==> config.mk <==
export PLATFORM = asap7
export DESIGN_NAME = weight_tile_masker_flat
export DESIGN_NICKNAME = d
export VERILOG_FILES = /design/src/rtl/weight_tile_masker_if.sv /design/src/rtl/weight_tile_masker.sv /design/src/flat_wrapper.sv
export SDC_FILE = /design/constraint.sdc
export NUM_CORES = 1
export LEC_CHECK = 0
export BUFFER_PORTS_ARGS = -buffer_cell BUFx2_ASAP7_75t_R
export CAP_MARGIN = 30
export CELL_PAD_IN_SITES_DETAIL_PLACEMENT = 0
export CELL_PAD_IN_SITES_GLOBAL_PLACEMENT = 1
export CORE_AREA = 1 1 15.8 16
export CORNER = TC
export DETAILED_ROUTE_END_ITERATION = 7
export DIE_AREA = 0 0 16.8 17
export GPL_TIMING_DRIVEN = 0
export PLACE_DENSITY = 0.88
export SYNTH_ARGS = -nofsm -noshare
export SYNTH_HDL_FRONTEND = slang
export SYNTH_SLANG_ARGS = --single-unit
==> constraint.sdc <==
# times in ps, capacitances in fF
create_clock -name clk -period 580 [get_ports clk]
set_input_delay 29 -clock clk [delete_from_list [all_inputs] [get_ports clk]]
set_output_delay 29 -clock clk [all_outputs]
set_load 2 [all_outputs]
==> src/rtl/weight_tile_masker_if.sv <==
// Stream bundle around the weight masker: raw words in, masked words out.
// master = upstream DMA plus downstream FIFO side, slave = the masker itself.
interface weight_tile_masker_if #(
  parameter int DW = 32
);
  logic          in_valid;
  logic [DW-1:0] in_data;
  logic          in_ready;
  logic          out_valid;
  logic [DW-1:0] out_data;
  logic          out_ready;

  modport master (
    output in_valid, in_data, out_ready,
    input  in_ready, out_valid, out_data
  );

  modport slave (
    input  in_valid, in_data, out_ready,
    output in_ready, out_valid, out_data
  );
endinterface

==> src/rtl/weight_tile_masker.sv <==
// Streams one TN x TM x K x K weight tile and zeroes words past the layer channel edges.
// Optional masked-word statistics (masked_cnt, tile_clean) under `WEIGHT_MASK_STATS_EN.
module weight_tile_masker #(
  parameter int CW = 16,
  parameter int DW = 32,
  parameter int K  = 3,
  parameter int TM = 16,
  parameter int TN = 16
) (
  input  logic                 clk,
  input  logic                 rst,
  input  logic                 start,
  input  logic [CW-1:0]        tile_base_m,
  input  logic [CW-1:0]        tile_base_n,
  input  logic [CW-1:0]        m_total,
  input  logic [CW-1:0]        n_total,
  weight_tile_masker_if.slave  bus,
  output logic                 busy,
  output logic                 tile_done,
  output logic [1:0]           dbg_state
`ifdef WEIGHT_MASK_STATS_EN
  ,
  output logic [CW-1:0]        masked_cnt,
  output logic                 tile_clean
`endif
);

  localparam int KW  = (K  > 1) ? $clog2(K)  : 1;
  localparam int TMW = (TM > 1) ? $clog2(TM) : 1;
  localparam int TNW = (TN > 1) ? $clog2(TN) : 1;

  typedef enum logic [1:0] {
    IDLE  = 2'd0,
    RUN   = 2'd1,
    DRAIN = 2'd2
  } state_t;

  state_t         state_q, state_d;
  logic [KW-1:0]  kx_q, kx_d, ky_q, ky_d;
  logic [TMW-1:0] tm_q, tm_d;
  logic [TNW-1:0] tn_q, tn_d;
  logic [CW-1:0]  base_m_q, base_m_d, base_n_q, base_n_d;
  logic [CW-1:0]  m_total_q, m_total_d, n_total_q, n_total_d;
  logic           out_valid_q, out_valid_d;
  logic [DW-1:0]  out_data_q, out_data_d;
  logic [CW-1:0]  masked_cnt_q, masked_cnt_d;

  logic           in_ready;
  logic           accept;
  logic           out_hs;
  logic           last_elem;
  logic           legal;
  logic [CW:0]    sum_m, sum_n;

  // Handshake: a word moves on a side when valid && ready are both high at the
  // rising edge; valid never waits on ready, and out_data holds while stalled.
  always_comb begin
    state_d      = state_q;
    kx_d         = kx_q;
    ky_d         = ky_q;
    tm_d         = tm_q;
    tn_d         = tn_q;
    base_m_d     = base_m_q;
    base_n_d     = base_n_q;
    m_total_d    = m_total_q;
    n_total_d    = n_total_q;
    out_valid_d  = out_valid_q;
    out_data_d   = out_data_q;
    masked_cnt_d = masked_cnt_q;

    in_ready  = (state_q == RUN) && (!out_valid_q || bus.out_ready);
    accept    = bus.in_valid && in_ready;
    out_hs    = out_valid_q && bus.out_ready;
    tile_done = (state_q == DRAIN) && out_hs;
    last_elem = (kx_q == KW'(K - 1)) && (ky_q == KW'(K - 1)) &&
                (tm_q == TMW'(TM - 1)) && (tn_q == TNW'(TN - 1));

    // One extra bit keeps base + offset from wrapping back under the total.
    sum_m = {1'b0, base_m_q} + (CW + 1)'(tm_q);
    sum_n = {1'b0, base_n_q} + (CW + 1)'(tn_q);
    legal = (sum_m < {1'b0, m_total_q}) && (sum_n < {1'b0, n_total_q});

    case (state_q)
      IDLE: begin
        if (start) begin
          state_d      = RUN;
          base_m_d     = tile_base_m;
          base_n_d     = tile_base_n;
          m_total_d    = m_total;
          n_total_d    = n_total;
          masked_cnt_d = '0;
        end
      end
      RUN: begin
        if (accept && last_elem) state_d = DRAIN;
      end
      DRAIN: begin
        if (out_hs) state_d = IDLE;
      end
      default: state_d = IDLE;
    endcase

    // kx innermost, then ky, tm, tn; all wrap to zero on the last element.
    if (accept) begin
      if (kx_q == KW'(K - 1)) begin
        kx_d = '0;
        if (ky_q == KW'(K - 1)) begin
          ky_d = '0;
          if (tm_q == TMW'(TM - 1)) begin
            tm_d = '0;
            if (tn_q == TNW'(TN - 1)) tn_d = '0;
            else                      tn_d = tn_q + 1'b1;
          end else begin
            tm_d = tm_q + 1'b1;
          end
        end else begin
          ky_d = ky_q + 1'b1;
        end
      end else begin
        kx_d = kx_q + 1'b1;
      end
    end

    if (accept) begin
      out_data_d  = legal ? bus.in_data : '0;
      out_valid_d = 1'b1;
      if (!legal && (masked_cnt_q != '1)) masked_cnt_d = masked_cnt_q + 1'b1;
    end else if (bus.out_ready) begin
      out_valid_d = 1'b0;
    end
  end

  always_ff @(posedge clk) begin
    if (rst) begin
      state_q      <= IDLE;
      kx_q         <= '0;
      ky_q         <= '0;
      tm_q         <= '0;
      tn_q         <= '0;
      base_m_q     <= '0;
      base_n_q     <= '0;
      m_total_q    <= '0;
      n_total_q    <= '0;
      out_valid_q  <= 1'b0;
      out_data_q   <= '0;
      masked_cnt_q <= '0;
    end else begin
      state_q      <= state_d;
      kx_q         <= kx_d;
      ky_q         <= ky_d;
      tm_q         <= tm_d;
      tn_q         <= tn_d;
      base_m_q     <= base_m_d;
      base_n_q     <= base_n_d;
      m_total_q    <= m_total_d;
      n_total_q    <= n_total_d;
      out_valid_q  <= out_valid_d;
      out_data_q   <= out_data_d;
      masked_cnt_q <= masked_cnt_d;
    end
  end

  assign bus.in_ready  = in_ready;
  assign bus.out_valid = out_valid_q;
  assign bus.out_data  = out_data_q;
  assign busy          = (state_q != IDLE);
  assign dbg_state     = state_q;

`ifdef WEIGHT_MASK_STATS_EN
  assign masked_cnt = masked_cnt_q;
  assign tile_clean = tile_done && (masked_cnt_q == '0);
`endif

endmodule

==> src/flat_wrapper.sv <==
// flat-port wrapper written by rule: the top's interface ports become plain ports
module weight_tile_masker_flat 
#(
  parameter int CW = 16,
  parameter int DW = 32,
  parameter int K  = 3,
  parameter int TM = 16,
  parameter int TN = 16
)
  (clk, rst, start, tile_base_m, tile_base_n, m_total, n_total, busy, tile_done, dbg_state, bus_in_valid, bus_in_data, bus_out_ready, bus_in_ready, bus_out_valid, bus_out_data);
  weight_tile_masker_if #(.DW(DW)) bus_i ();
  input  logic clk;
  input  logic rst;
  input  logic start;
  input  logic [CW-1:0] tile_base_m;
  input  logic [CW-1:0] tile_base_n;
  input  logic [CW-1:0] m_total;
  input  logic [CW-1:0] n_total;
  output logic busy;
  output logic tile_done;
  output logic [1:0] dbg_state;
  input wire logic [$bits(bus_i.in_valid)-1:0] bus_in_valid;
  input wire logic [$bits(bus_i.in_data)-1:0] bus_in_data;
  input wire logic [$bits(bus_i.out_ready)-1:0] bus_out_ready;
  output wire logic [$bits(bus_i.in_ready)-1:0] bus_in_ready;
  output wire logic [$bits(bus_i.out_valid)-1:0] bus_out_valid;
  output wire logic [$bits(bus_i.out_data)-1:0] bus_out_data;
  assign bus_i.in_valid = bus_in_valid;
  assign bus_i.in_data = bus_in_data;
  assign bus_i.out_ready = bus_out_ready;
  assign bus_in_ready = bus_i.in_ready;
  assign bus_out_valid = bus_i.out_valid;
  assign bus_out_data = bus_i.out_data;
  weight_tile_masker #(.CW(CW), .DW(DW), .K(K), .TM(TM), .TN(TN)) u_core (.clk(clk), .rst(rst), .start(start), .tile_base_m(tile_base_m), .tile_base_n(tile_base_n), .m_total(m_total), .n_total(n_total), .bus(bus_i), .busy(busy), .tile_done(tile_done), .dbg_state(dbg_state));
endmodule
* Yosys cells after proc, flatten, opt, wreduce, memory -nomap -nowiden
Index checks and enable logic that the tools add are counted.
** Cells by class
- $add $sub $neg :: 6
- Magnitude comparators :: 2
- Eq/ne operators :: 9
- Multiplexer cells :: 11
- Reductions and logical operators :: 19
** Operators by type and width (count)
- $add A16 B4 Y17 :: 2
- $lt A17 B16 Y1 :: 2
- $mux W32 :: 1
- $mux W2 :: 5
- $logic_and A1 B1 Y1 :: 9
- $add A4 B1 Y4 const B :: 2
- $eq A4 B4 Y1 const B :: 2
- $mux W4 :: 2
- $eq A2 B2 Y1 const B :: 3
- $pmux W2 S3 :: 1
- $reduce_and A3 Y1 :: 2
- $add A2 B1 Y2 const B :: 2
- $ne A2 B2 Y1 const B :: 2
- $reduce_and A2 Y1 :: 2
- $reduce_and A4 Y1 :: 1
- $reduce_bool A2 Y1 :: 2
- $eq A2 B1 Y1 const B :: 1
- $logic_not A2 Y1 :: 1
- $mux W1 :: 2
- $ne A2 B1 Y1 const B :: 1
- $logic_not A1 Y1 :: 1
- $logic_or A1 B1 Y1 :: 1
** Storage, ports and cells
- Register bits :: 111
- Bits of input ports :: 101
- Output and inout port bits :: 38

* Logic depth before layout (Yosys ltp)
Gate-level depths: netlist of the first run.
- Word-level depth :: 7
- Gate-level depth with buffers :: 15
- Mapped depth without buffers :: 13

* Least setup slack after synthesis of the first run
Ideal clock, no wire load.
- Path kind :: reg2reg
- Start :: register u_core.tm_q[0]
- End :: register u_core.out_data_q[0], in the netlist u_core.bus.out_data[0]
- Setup time :: 20.3 ps
- Arrival :: 543.5 ps
- Required time :: 559.7 ps
- Setup slack :: 16.2 ps
- Stages on the path, launching flop included :: 16
- Buffers on the path :: 3
- Clock period less this slack :: 563.8 ps
- Path through :: DFFHQNx1 OR2x2 FAx1 INVx1 OA22x2 AO221x1 BUFx6f OR5x1 OR5x1 BUFx6f OA211x2 OA211x2 NAND2x1 AND5x2 BUFx6f AO32x2
** Between the ends
- Longest elaborated chain between the ends :: 4
** Ends and longest elaborated chain
- start: declaration :: RTL line weight_tile_masker.sv:40 : logic [TMW-1:0] tm_q, tm_d;
- start signal: assignment :: RTL line weight_tile_masker.sv:151 : tm_q <= tm_d;
- $add A16 B4 Y17 :: RTL line weight_tile_masker.sv:79 : sum_m = {1'b0, base_m_q} + (CW + 1)'(tm_q);
- $lt A17 B16 Y1 :: RTL line weight_tile_masker.sv:81 : legal = (sum_m < {1'b0, m_total_q}) && (sum_n < {1'b0, n_total_q});
- $logic_and A1 B1 Y1 :: RTL line weight_tile_masker.sv:81
- $mux W32 :: RTL line weight_tile_masker.sv:125 : out_data_d = legal ? bus.in_data : '0;
- end signal: assignment :: RTL line weight_tile_masker.sv:158 : out_data_q <= out_data_d;
- end: declaration :: RTL line weight_tile_masker.sv:45 : logic [DW-1:0] out_data_q, out_data_d;
No other way between the ends.
A chain may end at the register's enable or synchronous reset.

* Final worst setup path of the first run
- Start :: register u_core.tm_q[0]
- End :: register u_core.out_data_q[20], in the netlist u_core.bus.out_data[20]
The elaborated chain is that of the path after synthesis.

==> out/results.txt, run 1 <==
residual overflow from global routing - 0
vertical die dimension - 17 microns
first-pass GRT wire length - 3050 microns
run status - finished clean
wire length after detailed routing - 1990 microns
sequential element share of the synthesized area - 37.8%
routed wirelength normalized by instance count - 1.92 microns
global-route usage over all layers - 8.20%
initial DRC count - 177
number of storage elements in the synthesis netlist - 111
final cycle utilization of the critical path - 97.5%
maximum clock path buffer count - 2
Routability Congestion - 0.552
Final setup violation count - 0
depth of the critical timing path with buffers and inverters included - 15
startpoint class of the critical path - flip-flop
number of ports placed on the die boundary - 139
total of max-cap violations - 0
average footprint of a synthesized cell - 0.136 sq um
cell count after synthesis - 629
clock buffers created by TritonCTS - 9
antenna diode count - 0
total vias in the final route - 6989
maximum vdd drop - 1.35 mV
number of instances on the worst hold path - 3
Worst-Margin Slew - 82.3 ps
Detail Route M4 WL - 137 microns
detail-routed via count per cell - 6.75
cell family contributing the most delay on the critical path - simple AND/OR/NAND/NOR gates
number of distinct standard cells referenced by the synthesized netlist - 41
initial core utilization - 39.1%
post-synthesis cell area - 85.7 sq um
peak clock frequency supported by timing - 1.77 GHz
Rel. slew slack - 74.3%
layout filler cell count - 1127
cell type of the slowest stage on the worst timing path - DFFHQNx1_ASAP7_75t_R
worst-skew pair later-pin latency - 68 ps
Pwr per Cell Area - 4580 mW/mm^2
layout overhead on the synthesized area - 30.4%
CP max FO - 8
number of placement rows - 55
most instantiated cells after synthesis - 111 x DFFHQNx1_ASAP7_75t_R, 82 x NAND2x1_ASAP7_75t_R, 74 x OA211x2_ASAP7_75t_R, 57 x INVx1_ASAP7_75t_R, 39 x BUFx2_ASAP7_75t_R
Synth Flop Type - DFFHQNx1_ASAP7_75t_R
buffer cell driving the clock tree root - BUFx4_ASAP7_75t_R
post-synth net total - 733
post-route antenna net violation count - 0
number of H-tree levels - 3
data required time at the worst endpoint - 635 ps
TritonCTS sink count - 111
Finished Layout Cells - 1036
IO Port Bufs - 138
critical path cell sequence - OR2x2, FAx1, INVx1, OA22x2, AO221x1, BUFx6f, OR5x1, OR5x1, BUFx6f, OA211x2, OA211x2, NAND3x1, AND5x2, BUFx6f, AO32x2
worst setup skew after layout - 5.39 ps
sum of routed wire segments on M2 - 758 microns
Yosys Warn Count - 1
number of hold-slack violations in the final timing report - 0
TritonCTS clock tree - built
die outline area - 286 sq um
type of the setup path with the least slack - reg2reg
number of design rule violations left after detail routing - 0
area inside the core boundary - 219 sq um
slack of the critical path - 14.7 ps
Buffers & Inverters on Critical Path - 4
proportion of netlist area held by the largest area contributor - 37.8%
number of global-route vias before repair - 6626
width of the die - 16.8 microns
most used standard cell by instance count after synthesis - DFFHQNx1_ASAP7_75t_R
Slowest Stage Delay on Critical Path - 60 ps
pins over their slew limit - 0
min Tclk post-route - 565 ps
type of the tightest min-delay check - in2reg
top post-synthesis cells by area - DFFHQNx1_ASAP7_75t_R 38%, OA211x2_ASAP7_75t_R 10%, NAND2x1_ASAP7_75t_R 8.4%, AO32x2_ASAP7_75t_R 4.6%, XNOR2x2_ASAP7_75t_R 3.6%
routed length on M3 - 999 microns
Post-Place Worst Slack - -12.1 ps
setup repair after global routing missed its margin - false
post-synthesis cell type with the largest combined area - DFFHQNx1_ASAP7_75t_R
Arrival @ worst endpoint - 621 ps
Clock Pin Slew Worst Setup and Hold Paths - 33 ps
Detail Placement HPWL - 1410 microns
cell count after placement - 877
largest net degree at the start of global routing - 17
worst r2r path cells - 15
Async S/R FF share, synth - 0%
Leak Pwr - 0.101 uW
share of layout cells above drive strength 1 - 60.4%
final core utilization - 51.0%
Initial DRT Pass Iterations - 4
final-stage net count - 1026
Most common cell on crit path - BUFx6f_ASAP7_75t_R
Worst setup EP type - flip-flop
## cells in the final DEF (no fill, tap or decap), types with 2 or more instances in the layout
cell type	n
BUFx2_ASAP7_75t_R	312
DFFHQNx1_ASAP7_75t_R	110
NAND2x1_ASAP7_75t_R	82
OA211x2_ASAP7_75t_R	74
INVx1_ASAP7_75t_R	57
AO32x2_ASAP7_75t_R	30
AO21x1_ASAP7_75t_R	20
OR2x2_ASAP7_75t_R	19
XNOR2x2_ASAP7_75t_R	19
OR3x1_ASAP7_75t_R	18
AND2x2_ASAP7_75t_R	16
OA21x2_ASAP7_75t_R	15
XOR2x2_ASAP7_75t_R	14
OAI21x1_ASAP7_75t_R	12
NOR2x1_ASAP7_75t_R	11
AND3x1_ASAP7_75t_R	11
MAJx2_ASAP7_75t_R	11
BUFx6f_ASAP7_75t_R	11
BUFx3_ASAP7_75t_R	10
BUFx4_ASAP7_75t_R	9
AND4x1_ASAP7_75t_R	7
AO211x2_ASAP7_75t_R	5
AOI21x1_ASAP7_75t_R	5
AO221x1_ASAP7_75t_R	5
AO32x1_ASAP7_75t_R	4
AO22x1_ASAP7_75t_R	4
OA22x2_ASAP7_75t_R	4
OR4x1_ASAP7_75t_R	4
OR5x1_ASAP7_75t_R	4
AOI22x1_ASAP7_75t_R	3
FAx1_ASAP7_75t_R	3
AOI211x1_ASAP7_75t_R	2
NAND3x1_ASAP7_75t_R	2
## power breakdown
part / total [uW] / internal, uW / switching (uW)
clock: 133 / 58.7 / 73.9
sequential: 256 / 242 / 13.7
combinational: 123 / 72.7 / 50.6
## per-layer routing
layer / vias up / track usage, % / share of wire (%)
M1: 2818 / - / -
M2: 3706 / 18.4 / 38
M3: 346 / 17.1 / 50
M4: 115 / 1.64 / 6.9
M5: 2 / 2.67 / 4.8
M6: 2 / 0 / 0
M7: - / 0 / 0
## worst register-to-register path, stage delays in order, from the launching register on
cell and delay [ps]:
DFFHQNx1_ASAP7_75t_R 60, OR2x2_ASAP7_75t_R 29, FAx1_ASAP7_75t_R 28, INVx1_ASAP7_75t_R 24
OA22x2_ASAP7_75t_R 30, AO221x1_ASAP7_75t_R 31, BUFx6f_ASAP7_75t_R 22, OR5x1_ASAP7_75t_R 48
OR5x1_ASAP7_75t_R 44, BUFx6f_ASAP7_75t_R 24, OA211x2_ASAP7_75t_R 38, OA211x2_ASAP7_75t_R 36
NAND3x1_ASAP7_75t_R 18, AND5x2_ASAP7_75t_R 60, BUFx6f_ASAP7_75t_R 33, AO32x2_ASAP7_75t_R 30
## state kept, by name, summed over array words and instances, names as in the netlist, 2 cells and up
signal / count
u_core.bus.out_data: 32
u_core.base_m_q: 16
u_core.base_n_q: 16
u_core.m_total_q: 16
u_core.n_total_q: 16
u_core.tm_q: 4
u_core.tn_q: 4
u_core.dbg_state: 2
u_core.kx_q: 2
u_core.ky_q: 2
## area by class of cell
cell class	count	area [sq um]	area share, %
multi-input combinational	413	46.7	41.8
sequential	111	32.4	29.0
timing repair buffer	282	20.9	18.7
buffer	48	4.10	3.67
tap	110	3.21	2.87
inverter	57	2.49	2.23
clock buffer	14	1.78	1.59
clock inverter	1	0.102	0.0914
## worst paths after layout
path                              to  slack (ps)                start
max reg2reg  u_core.bus.out_data[20]          15       u_core.tm_q[0]
min reg2reg      u_core.dbg_state[0]          64  u_core.dbg_state[1]
max          u_core.bus.out_data[20]          15       u_core.tm_q[0]
min              u_core.base_n_q[15]           4      tile_base_n[15]
## metrics by stage
step	total power, uW	cell area (sq um)	hold slack (ps)	TNS (ps)
final	512	112	4.50	0
after global routing	526	112	0.482	0
after CTS	512	111	3.45	0
after detailed placement	372	98.9	53.1	-345
after global placement	371	98.9	52.0	-337
after floorplan	347	85.7	26.1	0
## what timing repair did
item / CTS / global route
resized for setup: 0 / 7
gates cloned: 0 / 3
pin swaps: 0 / 3
setup endpoints to repair: 30 / 30
hold buffers: 132 / 0
setup buffers: 2 / 7
hold endpoints to repair: 101 / 0
## cell families after synthesis
kind of cell	share of synthesized area, %
AOI/OAI and AO/OA	27.0
xor gates and xnor gates	6.18
adders and majority gates	2.40
buffers and inverters	7.69
DFF	37.8
and+or+nand+nor	18.9
Power figures use the tool's default switching activity.
==> inputs of run 2 (changes only) <==
- MAX_ROUTING_LAYER: default -> M5
==> run 2 against run 1 <==
  * Total power about the same
  * Non-clock buffer count unchanged
  * Wire length up 0.15%
  * Via count down 0.59%
  * First-iteration DRC count down 2.3%
  * Critical path type unchanged
  * Critical endpoint unchanged
  * Largest cell class unchanged
  * Largest power group unchanged
==> out/results.txt, run 2 (same netlist as run 1, synthesis figures left out) <==
startpoint of the lowest-slack register-to-register path - u_core.tm_q[0]
most crowded layer after global routing - M2
initial DRC count - 173
vertical die dimension - 17 microns
worst-skew pair later-pin latency - 68 ps
slack of the critical path - 14.5 ps
clock buffers created by TritonCTS - 9
proportion of total power due to net switching - 26.9%
number of hold-slack violations in the final timing report - 0
most common cell after layout, fill and taps aside - BUFx2_ASAP7_75t_R
run status - finished clean
Leak Pwr - 0.101 uW
number of design rule violations left after detail routing - 0
final std cell area, no fill - 112 sq um
M3 Resource Use GR - 17.1%
Detail Placement HPWL - 1410 microns
layout overhead on the synthesized area - 30.4%
pins over their slew limit - 0
TritonCTS sink count - 111
TritonCTS clock tree - built
Pwr per Cell Area - 4580 mW/mm^2
worst setup skew after layout - 5.69 ps
startpoint class of the critical path - flip-flop
share of layout cells above drive strength 1 - 60.4%
post-route antenna net violation count - 0
number of global-route vias before repair - 6590
number of ports placed on the die boundary - 139
total of max-cap violations - 0
Post-Place Worst Slack - -12.2 ps
highest-count cells in the layout ignoring fill and taps - 312 x BUFx2_ASAP7_75t_R, 110 x DFFHQNx1_ASAP7_75t_R, 82 x NAND2x1_ASAP7_75t_R
peak clock frequency supported by timing - 1.77 GHz
type of the setup path with the least slack - reg2reg
maximum vdd drop - 1.36 mV
final cycle utilization of the critical path - 97.5%
IO Port Bufs - 138
area taken by multi-input logic gates - 46.7 sq um
type of the tightest min-delay check - in2reg
max reg flops - 32
clock power share - 25.8%
FF+latch area - 32.4 sq um
wire length after detailed routing - 1990 microns
initial core utilization - 39.1%
Rel. slew slack - 74.7%
number of H-tree levels - 3
total vias in the final route - 6948
hold path startpoint - tile_base_n[15]
residual overflow from global routing - 0
Worst-Margin Slew - 80.9 ps
Final setup violation count - 0
M2 usage - 18.6%
CP max FO - 8
routed wirelength normalized by instance count - 1.92 microns
Clock Pin Slew Worst Setup and Hold Paths - 33 ps
width of the die - 16.8 microns
Logic pwr share - 24.1%
setup repair after global routing missed its margin - false
sequential cell fraction of total power - 50.0%
number of placement rows - 55
area inside the core boundary - 219 sq um
maximum clock path buffer count - 2
internal portion of total power - 374 uW
Routability Congestion - 0.607
antenna diode count - 0
final-stage net count - 1026
detail-routed via count per cell - 6.71
first-pass GRT wire length - 3060 microns
global-route usage over all layers - 10.7%
grt M4 use - 1.40%
data required time at the worst endpoint - 635 ps
worst setup path startpoint - u_core.tm_q[0]
largest net degree at the start of global routing - 17
power spent charging and discharging nets - 138 uW
Total Power Consumption - 512 uW
DP Area - 98.9 sq um
Initial DRT Pass Iterations - 4
Arrival @ worst endpoint - 620 ps
Worst setup EP type - flip-flop
layout filler cell count - 1127
min Tclk post-route - 566 ps
buffer cell driving the clock tree root - BUFx4_ASAP7_75t_R
die outline area - 286 sq um
## run 2: cell counts in the layout (fill, tap and decap cells not counted)
Identical to the previous run, type by type.
## run 2: repair_timing
| item | CTS | global route |
|---|---|---|
| resized for setup | 0 | 7 |
| endpoints found under the hold margin | 101 | 0 |
| hold buffers | 132 | 0 |
| gates cloned | 0 | 3 |
| setup endpoints to repair | 30 | 30 |
| setup buffers | 2 | 7 |
| pin swaps | 0 | 3 |
## run 2: power by group through the flow
stage	clock network (uW)	logic [uW]	registers (uW)
6_report	132	123	256
5_1_grt	140	129	257
4_1_cts	134	122	256
3_5_place_dp	0	106	266
3_3_place_gp	0	106	266
2_1_floorplan	0	82.4	264
## run 2: critical path, cell delays in order (launching register included)
cell                  delay, ps
DFFHQNx1_ASAP7_75t_R         60
OR2x2_ASAP7_75t_R            29
FAx1_ASAP7_75t_R             28
INVx1_ASAP7_75t_R            24
OA22x2_ASAP7_75t_R           30
AO221x1_ASAP7_75t_R          31
BUFx6f_ASAP7_75t_R           22
OR5x1_ASAP7_75t_R            48
OR5x1_ASAP7_75t_R            44
BUFx6f_ASAP7_75t_R           24
OA211x2_ASAP7_75t_R          37
OA211x2_ASAP7_75t_R          36
NAND3x1_ASAP7_75t_R          17
AND5x2_ASAP7_75t_R           59
BUFx6f_ASAP7_75t_R           29
AO32x2_ASAP7_75t_R           29
## run 2: layer usage
metal  part of all wire [%]  routed length (microns)
M2                       39                      774
M3                       50                      994
M4                      6.1                      122
M5                      5.1                      102
M6                        0                        0
M7                        0                        0
## run 2: worst paths after layout
path | endpoint | slack, ps | cells past startpoint
worst min-delay path | u_core.base_n_q[15] | 4 | 3
worst max register to register | u_core.bus.out_data[20] | 14 | 15
worst min register to register | u_core.dbg_state[0] | 64 | 1
worst max-delay path | u_core.bus.out_data[20] | 14 | 15
## run 2: layout make-up
class                           instances  share of cell area (%)
Multi-Input combinational cell        413                    41.8
Sequential cell                       111                    29.0
Timing Repair Buffer                  282                    18.7
Buffer                                 48                    3.67
Tap cell                              110                    2.87
Inverter                               57                    2.23
Clock buffer                           14                    1.59
Clock inverter                          1                  0.0914
## run 2: metrics by stage
step	hold WS (ps)	utilization, %	TNS [ps]	std cells
floorplan	26.1	-	0	629
global placement	52.0	45.2	-340	877
detailed placement	53.1	45.2	-349	877
CTS	3.42	50.5	0	1026
global route	0.526	51.0	0	1036
finish	4.34	51.0	0	1036
==> inputs of run 3 (changes only) <==
- CORE_AREA: 1 1 15.8 16 -> 1 1 14.7 14.9
- DIE_AREA: 0 0 16.8 17 -> 0 0 15.7 15.9
- PLACE_DENSITY: 0.88 -> 0.95
- clock period: 580 -> 710 ps (I/O delays scaled with it)
==> run 3 against run 2 <==
  * Setup slack improved by 98 ps
  * Die area decreased by 13%
  * Fmax fell by 5.4%
  * Global-route usage increased by 1.4 points
  * Sequential power shrank 18%
  * Total power is 18% lower
  * Register-to-register slack better by 98 ps
  * Via count down 1.7%
  * Highest routed layer unchanged
==> out/results.txt, run 3 (same netlist as run 1, synthesis figures left out) <==
run status - finished clean
TritonCTS sink count - 111
Rel. slew slack - 73.6%
number of H-tree levels - 3
Finished Layout Cells - 1017
post-route antenna net violation count - 0
peak clock frequency supported by timing - 1.67 GHz
Total Power Consumption - 419 uW
first-pass GRT wire length - 3020 microns
number of instances on the worst hold path - 3
Worst setup EP type - flip-flop
type of the setup path with the least slack - reg2reg
most common cell after layout, fill and taps aside - BUFx2_ASAP7_75t_R
startpoint class of the critical path - flip-flop
width of the die - 15.7 microns
highest-count cells in the layout ignoring fill and taps - 309 x BUFx2_ASAP7_75t_R, 111 x DFFHQNx1_ASAP7_75t_R, 82 x NAND2x1_ASAP7_75t_R
number of global-route vias before repair - 6627
max reg flops - 32
final cycle utilization of the critical path - 84.2%
critical path cell sequence - OR2x2, FAx1, INVx1, OA22x2, AO221x1, BUFx6f, OR5x1, OR5x1, BUFx6f, OA211x2, OA211x2, NAND2x1, AND5x2, BUFx6f, AO32x2
DP Area - 98.7 sq um
Pwr per Cell Area - 3770 mW/mm^2
initial DRC count - 145
detail-routed via count per cell - 6.72
Detail Route M4 WL - 134 microns
final std cell area, no fill - 111 sq um
type of the tightest min-delay check - in2reg
residual overflow from global routing - 0
die outline area - 250 sq um
maximum vdd drop - 1.24 mV
routed length on M3 - 956 microns
startpoint of the lowest-slack register-to-register path - u_core.tm_q[0]
clock buffers created by TritonCTS - 9
CP max FO - 10
Post-Place Worst Slack - 118 ps
share of layout cells above drive strength 1 - 59.8%
TritonCTS clock tree - built
Arrival @ worst endpoint - 656 ps
Final setup violation count - 0
final-stage net count - 1014
layout overhead on the synthesized area - 29.8%
buffer cell driving the clock tree root - BUFx4_ASAP7_75t_R
routed wirelength normalized by instance count - 1.87 microns
setup repair after global routing missed its margin - false
data required time at the worst endpoint - 768 ps
area inside the core boundary - 188 sq um
largest net degree at the start of global routing - 24
Leak Pwr - 0.0986 uW
maximum clock path buffer count - 2
Buffers & Inverters on Critical Path - 4
worst r2r path cells - 15
Initial DRT Pass Iterations - 4
global-route usage over all layers - 12.1%
wire length after detailed routing - 1900 microns
final total negative setup slack - 0 ps
worst setup skew after layout - 5.76 ps
number of hold-slack violations in the final timing report - 0
Routability Congestion - 0.576
depth of the critical timing path with buffers and inverters included - 15
flop2flop setup slack - 112 ps
Detail Placement HPWL - 1330 microns
vertical die dimension - 15.9 microns
worst setup path startpoint - u_core.tm_q[0]
number of placement rows - 51
initial core utilization - 45.5%
cell type of the slowest stage on the worst timing path - DFFHQNx1_ASAP7_75t_R
total vias in the final route - 6833
number of ports placed on the die boundary - 139
worst setup path endpoint - u_core.bus.out_data[3]
Slowest Stage Delay on Critical Path - 79 ps
Most common cell on crit path - BUFx6f_ASAP7_75t_R
worst-skew pair later-pin latency - 71 ps
min Tclk post-route - 598 ps
end of the worst register-to-register path - u_core.bus.out_data[3]
IO Port Bufs - 138
number of design rule violations left after detail routing - 0
pins over their slew limit - 0
total of max-cap violations - 0
sum of routed wire segments on M2 - 726 microns
antenna diode count - 0
slack of the critical path - 112 ps
cell count after placement - 869
Worst-Margin Slew - 84.5 ps
cell family contributing the most delay on the critical path - simple AND/OR/NAND/NOR gates
Clock Pin Slew Worst Setup and Hold Paths - 38 ps
==> run 3: worst min path at each step <==
stage                              start                  end  slack (ps)
after global placement               rst  u_core.dbg_state[1]          58
after floorplan                      rst       u_core.tm_q[1]          33
after CTS                 tile_base_m[4]   u_core.base_m_q[4]           4
final                     tile_base_n[9]   u_core.base_n_q[9]           7
after detailed placement             rst       u_core.tm_q[1]          58
after global routing      tile_base_m[4]   u_core.base_m_q[4]           2
==> run 3: area by class of cell <==
cell class                      count  area (sq um)
Timing Repair Buffer              270          19.7
Fill cell                         920          76.9
Multi-Input combinational cell    413          46.7
Inverter                           57          2.49
Sequential cell                   111          32.4
Clock inverter                      7          1.95
Clock buffer                        9         0.919
Buffer                             48          4.10
Tap cell                          102          2.97
==> run 3: per-stage QoR <==
stage / hold slack, ps / util (%)
6_report: 6.75 / 59.1
5_1_grt: 1.72 / 59.1
4_1_cts: 3.98 / 59.1
3_5_place_dp: 58.3 / 52.5
3_3_place_gp: 58.3 / 52.5
2_1_floorplan: 32.6 / -
==> run 3: routing by layer <==
layer	vias to the layer above	track usage [%]	part of all wire, %
M1	2795	-	-
M2	3632	20.0	38
M3	322	19.9	50
M4	84	2.01	7.0
M5	0	3.05	4.5
M6	0	-	0
M7	-	-	0
==> run 3: worst register-to-register path: stages, from the launching register on <==
cell,delay [ps]
DFFHQNx1_ASAP7_75t_R,79
OR2x2_ASAP7_75t_R,35
FAx1_ASAP7_75t_R,28
INVx1_ASAP7_75t_R,25
OA22x2_ASAP7_75t_R,30
AO221x1_ASAP7_75t_R,31
BUFx6f_ASAP7_75t_R,22
OR5x1_ASAP7_75t_R,55
OR5x1_ASAP7_75t_R,53
BUFx6f_ASAP7_75t_R,24
OA211x2_ASAP7_75t_R,37
OA211x2_ASAP7_75t_R,36
NAND2x1_ASAP7_75t_R,17
AND5x2_ASAP7_75t_R,51
BUFx6f_ASAP7_75t_R,30
AO32x2_ASAP7_75t_R,30
==> run 3: timing repair <==
item | CTS | global route
gates resized for setup | 0 | 0
setup buffers | 0 | 0
hold buffers | 132 | 0
hold endpoints to repair | 101 | 0
==> run 3: power breakdown <==
part	internal, uW	switching, uW	total, uW	leakage, uW
logic	58.4	40.6	99.0	0.0712
registers	198	11.4	209	0.0248
clock network	33.3	77.9	111	0.00253
